--- src/rtl/fft_out_sched_pkg.sv ---
// Shared FFT output-scheduler definitions: default frame size, ping-pong bank
// state encoding and the bit-reversal helper used for write addressing.
package fft_out_sched_pkg;

   localparam int FFT_N    = 32;
   localparam int FFT_LOGN = 5;

   typedef enum logic [1:0] {
      BANK_EMPTY = 2'b00,
      BANK_FULL  = 2'b01,
      BANK_DRAIN = 2'b10
   } bank_state_t;

   // Reverses the low 'width' bits of v; bits above width come back as zero.
   function automatic logic [31:0] bit_reverse(input logic [31:0] v, input int width);
      logic [31:0] r;
      r = '0;
      for (int i = 0; i < 32; i++) begin
         if (i < width) r = {r[30:0], v[i[4:0]]};
      end
      return r;
   endfunction

endpackage

--- src/rtl/fft_bank_fsm.sv ---
// Lifecycle of one ping-pong bank: EMPTY while being filled, FULL once the
// frame is complete, DRAIN while the reader walks it in natural order.
module fft_bank_fsm
   import fft_out_sched_pkg::*;
(
   input  logic        clk,
   input  logic        rst_n,
   input  logic        wr_done,
   input  logic        drain_start,
   input  logic        rd_done,
   output bank_state_t state
);

   bank_state_t state_reg, state_next;

   always_ff @(posedge clk or negedge rst_n) begin
      if (!rst_n) state_reg <= BANK_EMPTY;
      else        state_reg <= state_next;
   end

   always_comb begin
      state_next = state_reg;
      case (state_reg)
         BANK_EMPTY: if (wr_done)     state_next = BANK_FULL;
         BANK_FULL:  if (drain_start) state_next = BANK_DRAIN;
         BANK_DRAIN: if (rd_done)     state_next = BANK_EMPTY;
         default:                     state_next = BANK_EMPTY;
      endcase
   end

   assign state = state_reg;

endmodule

--- src/rtl/fft_out_sched.sv ---
// Ping-pong reorder scheduler: writes FFT outputs bit-reversed into one bank
// while the other bank is read out in natural order.
module fft_out_sched
   import fft_out_sched_pkg::*;
#(
   parameter int N    = FFT_N,
   parameter int LOGN = FFT_LOGN
) (
   input  logic            clk,
   input  logic            rst_n,
   input  logic            valid_i,
   input  logic            rd_ready_i,
   output logic            wr_en,
   output logic            wr_bank,
   output logic [LOGN-1:0] wr_addr,
   output logic            rd_en,
   output logic            rd_bank,
   output logic [LOGN-1:0] rd_addr,
   output logic            valid_o,
   output logic            last_o,
   output logic            overflow
);

   localparam logic [LOGN-1:0] LAST_IDX = LOGN'(N - 1);

   bank_state_t     bank_state [2];
   logic [1:0]      wr_done, drain_start, rd_done;
   logic [LOGN-1:0] wcnt_reg, rcnt_reg;
   logic            wr_bank_reg, rd_bank_reg;
   logic            valid_reg, last_reg, overflow_reg;
   logic            rd_final, wr_free, rd_bank_eff;

   assign rd_en    = rd_ready_i && (bank_state[rd_bank_reg] == BANK_DRAIN);
   assign rd_final = rd_en && (rcnt_reg == LAST_IDX);

   // A bank on its final read is already free for the writer: the new frame
   // starts at address 0 while the read is at N-1, so the ports never collide.
   // Without this, streaming input would lose one sample per frame.
   assign wr_free = (bank_state[wr_bank_reg] == BANK_EMPTY) ||
                    (rd_final && (rd_bank_reg == wr_bank_reg));
   assign wr_en   = valid_i && wr_free;

   // Look ahead to the other bank on the final read so back-to-back frames
   // drain with no idle cycle between them.
   assign rd_bank_eff = rd_final ? ~rd_bank_reg : rd_bank_reg;

   genvar gi;
   generate
      for (gi = 0; gi < 2; gi++) begin : g_bank
         assign wr_done[gi]     = wr_en && (wcnt_reg == LAST_IDX) && (wr_bank_reg == 1'(gi));
         assign rd_done[gi]     = rd_final && (rd_bank_reg == 1'(gi));
         assign drain_start[gi] = (rd_bank_eff == 1'(gi)) && (bank_state[gi] == BANK_FULL);

         fft_bank_fsm u_bank (
            .clk         (clk),
            .rst_n       (rst_n),
            .wr_done     (wr_done[gi]),
            .drain_start (drain_start[gi]),
            .rd_done     (rd_done[gi]),
            .state       (bank_state[gi])
         );
      end
   endgenerate

   always_ff @(posedge clk or negedge rst_n) begin
      if (!rst_n) begin
         wcnt_reg     <= '0;
         rcnt_reg     <= '0;
         wr_bank_reg  <= 1'b0;
         rd_bank_reg  <= 1'b0;
         valid_reg    <= 1'b0;
         last_reg     <= 1'b0;
         overflow_reg <= 1'b0;
      end else begin
         if (wr_en) begin
            wcnt_reg <= wcnt_reg + 1'b1;
            if (wcnt_reg == LAST_IDX) wr_bank_reg <= ~wr_bank_reg;
         end
         if (rd_en) begin
            rcnt_reg <= rcnt_reg + 1'b1;
            if (rcnt_reg == LAST_IDX) rd_bank_reg <= ~rd_bank_reg;
         end
         valid_reg <= rd_en;
         last_reg  <= rd_final;
         if (valid_i && !wr_free) overflow_reg <= 1'b1;
      end
   end

   assign wr_bank  = wr_bank_reg;
   assign wr_addr  = LOGN'(bit_reverse(32'(wcnt_reg), LOGN));
   assign rd_bank  = rd_bank_reg;
   assign rd_addr  = rcnt_reg;
   assign valid_o  = valid_reg;
   assign last_o   = last_reg;
   assign overflow = overflow_reg;

endmodule

--- config.mk ---
export PLATFORM = asap7
export DESIGN_NAME = fft_out_sched
export DESIGN_NICKNAME = d
export VERILOG_FILES = /design/src/rtl/fft_out_sched_pkg.sv /design/src/rtl/fft_bank_fsm.sv /design/src/rtl/fft_out_sched.sv
export SDC_FILE = /design/constraint.sdc
export NUM_CORES = 1
export LEC_CHECK = 0
export BUFFER_PORTS_ARGS = -buffer_cell BUFx2_ASAP7_75t_R
export CAP_MARGIN = 20
export CORE_MARGIN = 2
export CORE_UTILIZATION = 55
export CORNER = WC
export CTS_CLUSTER_DIAMETER = 25
export DETAILED_ROUTE_END_ITERATION = 6
export PLACE_DENSITY = 0.8
export SLEW_MARGIN = 20
export SYNTH_ARGS = -nofsm -noshare
export SYNTH_HDL_FRONTEND = slang
export SYNTH_SLANG_ARGS = --single-unit
--- constraint.sdc ---
# times in ps, capacitances in fF
create_clock -name clk -period 520 [get_ports clk]
set_input_delay 78 -clock clk [delete_from_list [all_inputs] [get_ports clk]]
set_output_delay 78 -clock clk [all_outputs]
set_load 1 [all_outputs]
==> flow_summary.toml, run 1 <==
[run_status]
outcome = "finished clean"

[floorplanning]
io_pins = 21
fp.dieW_um = 9.16
initial_core_util = 0.593
fp-row-count = 18
die_h_um = 9.16
core_um2 = 24.7
dieArea_um2 = 83.8

[pwr]
p_total_uw = 145
intPower_uw = 93.2
power_frac_seq = 0.417
vdd_drop_max_mv = 3.39
power_frac_comb = 0.473
swShare = 0.355
powerDensity_mw_per_mm2 = 7990
cellLeakagePower_uw = 0.172
clockPowerShare = 0.110
power_switching_uw = 51.4

[sta]
max_freq_ghz = 1.98
setup_violations = 0
slew_headroom = 0.613
rsz0062_at_grt = "false"
drv_slew = 0
fin_crit_ps = 504
period_share = 0.969
setup_slack_ps = 16.1
worst_pin_slew_ps = 124
skew_ps = 5.63
finalHoldViolations = 0
tns_ps = 0

[layout]
final_nets = 144
final_cell_count_no_fill = 175
n_fill_cell = 123
final_common_cell = "BUFx2"
multi_input_area_um2 = 5.83
areaGrowthSynthToFinish_pct = 23.9
final_cell_mix = "BUFx2 (29), INVx1 (21), DFFASRHQNx1 (19), TIEHIx1 (19), XNOR2x2 (9)"
antenna_cells = 0
seq_area_um2 = 7.20
drive_gt1_frac = 0.388

[drt]
vias = 954
wl_per_cell_um = 1.37
m3WireLength_um = 114
first_pass_iters = 2
wl_m4_um = 25
wirelength_um = 239
viasPerCell = 5.45
drt_iter0_markers = 35
ant_nets = 0
drc = 0
wl_m2_um = 89

[synthesis]
ys_types = 31
synth.cell_area_um2 = 14.6
synth_cells = 96
ys_seq_elements = 19
yosysWarnings = 1
syn_area_per_cell_um2 = 0.152
ys_seq_area_frac = 0.493

[worst_setup_path]
crit_type = "flop to primary output"
required_ps = 442
crit_family = "flip-flops"
crit_path_max_fanout = 6
slowest_stage = "DFFASRHQNx1"
cp_cell_sequence = "AND2x4 > AO33x2 > AO31x2 > AND2x2 > BUFx2"
worst_path_largest_cell_delay_ps = 129
cp-start-kind = "flop"
arrival_ps = 426
crit_path_end_kind = "primary output"
cp_num_buf_inv = 1
r2r_slack_ps = 42

[run]
cap_violations = 0

[cts]
cts_tree = "done"
cts_resized = 0
clockRootBuffer = "BUFx2"
cts_buffers = 3
htreeDepth = 1
clk_latency_ps = 66
postCtsHoldBufs = 0
cts_buffer_depth = 2
cts.sinks = 19
clkTransAtPathRegs_ps = 49

[place]
gp_congestion = 0.508
hpwl_um = 193
dp_slack_ps = 68.6
placed_cells = 166
io_buffer_count = 20

[grt]
grt_pass1_vias = 884
grt_max_degree = 20
grt_pass1_wl_um = 399
overflow = 0
grtUsageTotal = 0.0361

[min_path]
min_path_type = "input port to async pin"
==> per-stage QoR <==
stage | hold WS, ps | utilization | area [um2]
after floorplan | 49.8 | - | 15.4
after global placement | 103 | 0.708 | 17.5
after detailed placement | 103 | 0.708 | 17.5
after CTS | 17.3 | 0.726 | 17.9
after global routing | 15.3 | 0.735 | 18.1
final | 17.1 | 0.735 | 18.1
==> cells by family (layout without fill, tap and decap cells) <==
group,Yosys count,after routing,synth area share
buf+inv,27,52,0.106
simple gates,23,23,0.152
flops,19,19,0.493
compound gates,15,15,0.126
xor+xnor,11,11,0.122
other cells,1,19,0.00299
==> Yosys cell counts <==
cell / n / area, um2
BUFx3: 1 / 0.0875
INVx5: 1 / 0.102
AO32x1: 3 / 0.350
OA211x2: 1 / 0.117
INVx3: 1 / 0.0729
NAND2x2: 1 / 0.146
AND5x1: 1 / 0.117
AOI21x1: 2 / 0.233
OR4x1: 2 / 0.204
TIEHIx1: 1 / 0.0437
XNOR2x2: 9 / 1.44
INVx1: 21 / 0.919
OA21x2: 2 / 0.204
OR5x1: 1 / 0.117
AND3x1: 5 / 0.437
XNOR2x1: 1 / 0.175
AND2x2: 5 / 0.437
NOR2x1: 4 / 0.350
OR3x1: 1 / 0.0875
AO31x2: 1 / 0.233
AO33x2: 1 / 0.146
DFFASRHQNx1: 19 / 7.20
OAI22x1: 1 / 0.146
OR2x2: 1 / 0.0875
BUFx2: 1 / 0.0729
AO21x1: 3 / 0.262
NAND2x1: 1 / 0.0875
XOR2x2: 1 / 0.160
AND2x4: 1 / 0.146
BUFx6f: 2 / 0.292
AOI22x1: 1 / 0.146
==> cell type report <==
cell class,instances,share of cell area
Timing Repair Buffer,25,0.101
Inverter,23,0.0603
Sequential cell,19,0.397
Multi-Input combinational cell,49,0.322
Tie cell,19,0.0459
Tap cell,36,0.0579
Clock buffer,4,0.0161
==> path summary, 6_finish.rpt <==
| check | cells past startpoint | to | startpoint |
|---|---|---|---|
| worst max-delay path | 5 | wr_en | rd_bank |
| worst min register to register | 2 | overflow | overflow |
| worst min-delay path | 1 | rd_addr[3] | rst_n |
| min in group clk | 2 | valid_o | rd_ready_i |
| max in group asynchronous | 1 | wr_bank | rst_n |
| worst max register to register | 7 | wr_bank | rd_bank |
==> power groups by stage <==
| stage | Sequential, uW | Clock [uW] | Combinational [uW] |
|---|---|---|---|
| after floorplan | 59.7 | 0 | 52.4 |
| after global placement | 61.3 | 0 | 67.3 |
| after detailed placement | 61.4 | 0 | 67.7 |
| after CTS | 60.4 | 16.3 | 68.1 |
| after global routing | 61.9 | 17.6 | 72.6 |
| final | 60.4 | 16.0 | 68.5 |
==> what timing repair did <==
action,in CTS,in global routing
endpoints found under the setup margin,1,1
setup buffers,2,3
pin swaps,0,2
==> metal layers <==
layer,up-vias,global-route usage,part of all wire
M7,-,0,0
M6,0,0,0
M5,0,0.0163,0.038
M4,14,0.0184,0.10
M3,54,0.0647,0.48
M2,518,0.0780,0.37
M1,368,-,-
No activity file was read; power rests on OpenSTA's default activity.
==> inputs of run 2 (changes only) <==
- GPL_TIMING_DRIVEN: not set -> 0
==> run 2 against run 1 <==
Net effect: count of clock-buffer cells in the layout is the same; final area grew 3.7%; first-iteration DRC count shrank 11%; die area is the same; critical path type unchanged; critical endpoint unchanged; highest routed layer unchanged.
==> flow_summary.toml, run 2 (synthesized netlist as in run 1, its figures left out) <==
[cts]
cts_buffers = 3
clockRootBuffer = "BUFx2"
cts_buffer_depth = 2
htreeDepth = 1
clkTransAtPathRegs_ps = 51
cts_tree = "done"
cts.sinks = 19
clk_latency_ps = 67
cts_resized = 0

[sta]
finalHoldViolations = 0
max_freq_ghz = 1.96
worst_pin_slew_ps = 124
tns_ps = 0
period_share = 0.981
drv_slew = 0
fin_crit_ps = 510
fin_hold_ws_ps = 15.7
slew_headroom = 0.613
setup_violations = 0
skew_ps = 7.03

[floorplanning]
initial_core_util = 0.593
core_um2 = 24.7
die_h_um = 9.16
fp-row-count = 18
io_pins = 21
dieArea_um2 = 83.8
fp.dieW_um = 9.16

[pwr]
powerDensity_mw_per_mm2 = 7970
clockPowerShare = 0.107
power_frac_comb = 0.488
cellLeakagePower_uw = 0.189
vdd_drop_max_mv = 3.61
swShare = 0.357
power_frac_seq = 0.405
intPower_uw = 96.2
p_total_uw = 150
power_switching_uw = 53.5

[place]
hpwl_um = 203
gp_congestion = 0.520
io_buffer_count = 20

[grt]
grt_pass1_wl_um = 400
grtUsageTotal = 0.0351
overflow = 0
grt_max_degree = 20
grt_pass1_vias = 898

[layout]
areaGrowthSynthToFinish_pct = 28.5
final_cell_mix = "BUFx2 (33), INVx1 (21), DFFASRHQNx1 (19), TIEHIx1 (19), XNOR2x2 (9)"
antenna_cells = 0
final_common_cell = "BUFx2"
n_fill_cell = 124
drive_gt1_frac = 0.418
final_nets = 151

[drt]
vias = 990
wl_m2_um = 101
drt_iter0_markers = 31
first_pass_iters = 3
drc = 0
ant_nets = 0
wl_m4_um = 22
wl_per_cell_um = 1.43
m3WireLength_um = 129
viasPerCell = 5.44
wirelength_um = 260

[worst_setup_path]
arrival_ps = 432
r2r_slack_ps = 72
regToRegEndpoint = "g_bank[0].u_bank.state[0]"
r2r_cells = 10
crit_path_end_kind = "primary output"
r2r_start = "rd_bank"
crit_type = "flop to primary output"
crit_path_max_fanout = 7
crit_path_start = "rd_bank"
required_ps = 442
cp-start-kind = "flop"

[min_path]
min_path_type = "input port to async pin"

[run_status]
outcome = "finished clean"

[run]
cap_violations = 0
[run 2: changes by cell type in the layout (fill, tap and decap cells not counted), sizes merged]
| cell | previous run | this run |
|---|---|---|
| BUF | 29 | 36 |
[run 2: area by class of cell]
cell class                 count  area, um2  share of cell area
inverter                      23       1.09              0.0582
tap                           36       1.05              0.0559
sequential                    19       7.20               0.383
clock buffer                   4      0.292              0.0155
timing repair buffer          28       2.04               0.109
multi-input combinational     49       5.83               0.310
buffer                         4      0.452              0.0240
tie                           19      0.831              0.0442
[run 2: worst max-delay path by stage]
stage | to
after floorplan | g_bank[0].u_bank.state[0]
after global placement | g_bank[0].u_bank.state[0]
after detailed placement | g_bank[0].u_bank.state[0]
after CTS | wr_en
after global routing | wr_en
final | wr_en
[run 2: power by group through the flow]
stage | Clock, uW | Combinational (uW) | Sequential, uW
2_1_floorplan | 0 | 52.4 | 59.7
3_3_place_gp | 0 | 69.5 | 61.2
3_5_place_dp | 0 | 70.5 | 61.7
4_1_cts | 16.4 | 70.7 | 60.7
5_1_grt | 17.6 | 76.7 | 62.1
6_report | 16.1 | 73.1 | 60.7
[run 2: timing repair]
| item | in CTS | in global routing |
|---|---|---|
| setup endpoints to repair | 0 | 1 |
| setup buffers | 0 | 8 |
| hold endpoints to repair | 0 | 0 |
| hold buffers | 0 | 0 |
[run 2: critical path: stages (launching register included)]
cell and delay [ps]:
DFFASRHQNx1 101, BUFx6f 39, AND2x4 29, AO33x2 58
BUFx6f 34, AO31x2 38, AND2x2 35, BUFx2 30
[run 2: routing by layer]
metal | part of all wire | vias to the layer above | GRT usage
M1 | - | 382 | -
M2 | 0.39 | 543 | 0.0765
M3 | 0.50 | 54 | 0.0704
M4 | 0.085 | 11 | 0.0127
M5 | 0.023 | 0 | 0.0100
M6 | 0 | 0 | 0
M7 | 0 | - | 0
[run 2: per-stage QoR]
| step | utilization | cell area [um2] | setup slack (ps) | cells |
|---|---|---|---|---|
| 2_1_floorplan | - | 15.4 | 86.4 | 114 |
| 3_3_place_gp | 0.726 | 17.9 | 76.4 | 170 |
| 3_5_place_dp | 0.726 | 17.9 | 72.9 | 170 |
| 4_1_cts | 0.738 | 18.2 | 3.44 | 174 |
| 5_1_grt | 0.762 | 18.8 | -1.44 | 182 |
| 6_report | 0.762 | 18.8 | 9.69 | 182 |
==> inputs of run 3 (changes only) <==
- CORE_ASPECT_RATIO: not set -> 0.9
==> run 3 against run 2 <==
Net effect: non-clock buffer count decreased by 2; wire length is 0.38% lower; flip-flop and latch count unchanged; hold slack worse by 0.15 ps; final cell count down 2.2%; first-iteration DRC count unchanged.
==> flow_summary.toml, run 3 (synthesized netlist as in run 1, its figures left out) <==
[floorplanning]
core_um2 = 24.5
dieArea_um2 = 83.9
fp.dieW_um = 9.44
die_h_um = 8.89
initial_core_util = 0.596
io_pins = 21
fp-row-count = 17

[layout]
n_fill_cell = 121
antenna_cells = 0
final_cell_count_no_fill = 178
final_nets = 149
final_cell_mix = "BUFx2 (29), INVx1 (21), DFFASRHQNx1 (19), TIEHIx1 (19), XNOR2x2 (9)"
areaGrowthSynthToFinish_pct = 28.1
multi_input_area_um2 = 5.83
final_common_cell = "BUFx2"
drive_gt1_frac = 0.410
seq_area_um2 = 7.20

[sta]
tns_ps = 0
finalHoldViolations = 0
rsz0062_at_grt = "false"
fin_hold_ws_ps = 15.6
drv_slew = 0
fin_crit_ps = 505
worst_pin_slew_ps = 125
skew_ps = 6.63
setup_violations = 0
max_freq_ghz = 1.98
slew_headroom = 0.610
period_share = 0.971

[cts]
cts_buffers = 3
clockRootBuffer = "BUFx2"
cts_tree = "done"
cts.sinks = 19
cts_buffer_depth = 2
htreeDepth = 1
cts_resized = 0
postCtsHoldBufs = 0
clk_latency_ps = 69
clkTransAtPathRegs_ps = 52

[worst_setup_path]
cp-start-kind = "flop"
arrival_ps = 427
crit_path_max_fanout = 7
crit_path_end_kind = "primary output"
required_ps = 442
r2r_slack_ps = 73
crit_top_cell = "BUFx6f"
worst_path_largest_cell_delay_ps = 103
cp_cell_sequence = "BUFx6f > AND2x4 > AO33x2 > BUFx6f > AO31x2 > AND2x2 > BUFx2"
crit_type = "flop to primary output"
slowest_stage = "DFFASRHQNx1"

[grt]
grt_pass1_vias = 899
grt_pass1_wl_um = 401
top_usage_layer = "M3"
overflow = 0
grt_use_m4 = 0.0170
use_m3 = 0.0808
grt_max_degree = 20
grt_use_m2 = 0.0716
grtUsageTotal = 0.0376

[pwr]
swShare = 0.347
power_frac_comb = 0.464
cellLeakagePower_uw = 0.190
power_switching_uw = 53.2
intPower_uw = 100
power_frac_seq = 0.397
vdd_drop_max_mv = 3.93
powerDensity_mw_per_mm2 = 8190
clockPowerShare = 0.140

[drt]
drt_iter0_markers = 31
drc = 0
ant_nets = 0
wirelength_um = 259
first_pass_iters = 2
wl_per_cell_um = 1.46
vias = 966
viasPerCell = 5.43

[place]
gp_congestion = 0.501
hpwl_um = 206
placed_cells = 168
io_buffer_count = 20

[min_path]
min_path_type = "input port to async pin"

[run_status]
outcome = "finished clean"

[run]
cap_violations = 0
==> run 3: cell types whose count changed in the layout (fill, tap and decap cells not counted) <==
cell / delta
BUFx2: -4
BUFx10: +1
BUFx3: +1
==> run 3: power groups by stage <==
stage,registers [uW],clock network (uW),logic [uW]
floorplan,59.7,0,52.4
global placement,61.2,0,69.3
detailed placement,61.8,0,70.4
CTS,60.9,21.7,70.6
global route,62.0,22.7,75.1
finish,60.8,21.5,71.1
==> run 3: area by class of cell <==
class | instances | area share
Timing Repair Buffer | 26 | 0.102
Clock buffer | 4 | 0.0226
Inverter | 23 | 0.0584
Buffer | 4 | 0.0241
Sequential cell | 19 | 0.384
Tap cell | 34 | 0.0529
Multi-Input combinational cell | 49 | 0.311
Tie cell | 19 | 0.0444
==> run 3: what timing repair did <==
action	in CTS	in global routing
endpoints found under the setup margin	1	1
hold endpoints to repair	0	0
setup buffers	2	4
==> run 3: final timing paths <==
path / start / end / depth (start not counted)
max: rd_bank / wr_en / 7
min: rst_n / rd_addr[2] / 1
max reg2reg: rd_bank / g_bank[0].u_bank.state[0] / 10
min reg2reg: overflow / overflow / 2
max in group asynchronous: rst_n / wcnt_reg[4] / 1
min in group clk: valid_i / wcnt_reg[1] / 3
==> run 3: routing by layer <==
metal  vias to the layer above  wire length [um]
M4                          14                22
M3                          50               135
M6                           0                 0
M1                         378                 -
M7                           -                 0
M5                           0                10
M2                         524                91
==> run 3: metrics by stage <==
stage / power, uW / area [um2] / setup WS, ps / util
after floorplan: 112 / 15.4 / 86.4 / -
after global placement: 131 / 17.9 / 76.1 / 0.728
after detailed placement: 132 / 17.9 / 72.0 / 0.728
after CTS: 153 / 18.4 / 1.23 / 0.751
after global routing: 160 / 18.7 / 3.51 / 0.764
final: 153 / 18.7 / 14.9 / 0.764
==> run 3: worst max-delay path: cells and delay by family, from the launching register on <==
kind | cells | cell delay (ps)
AND/OR/NAND/NOR | 2 | 61
buffers and inverters | 3 | 102
flip-flops | 1 | 103
AO/OA/AOI/OAI | 2 | 91
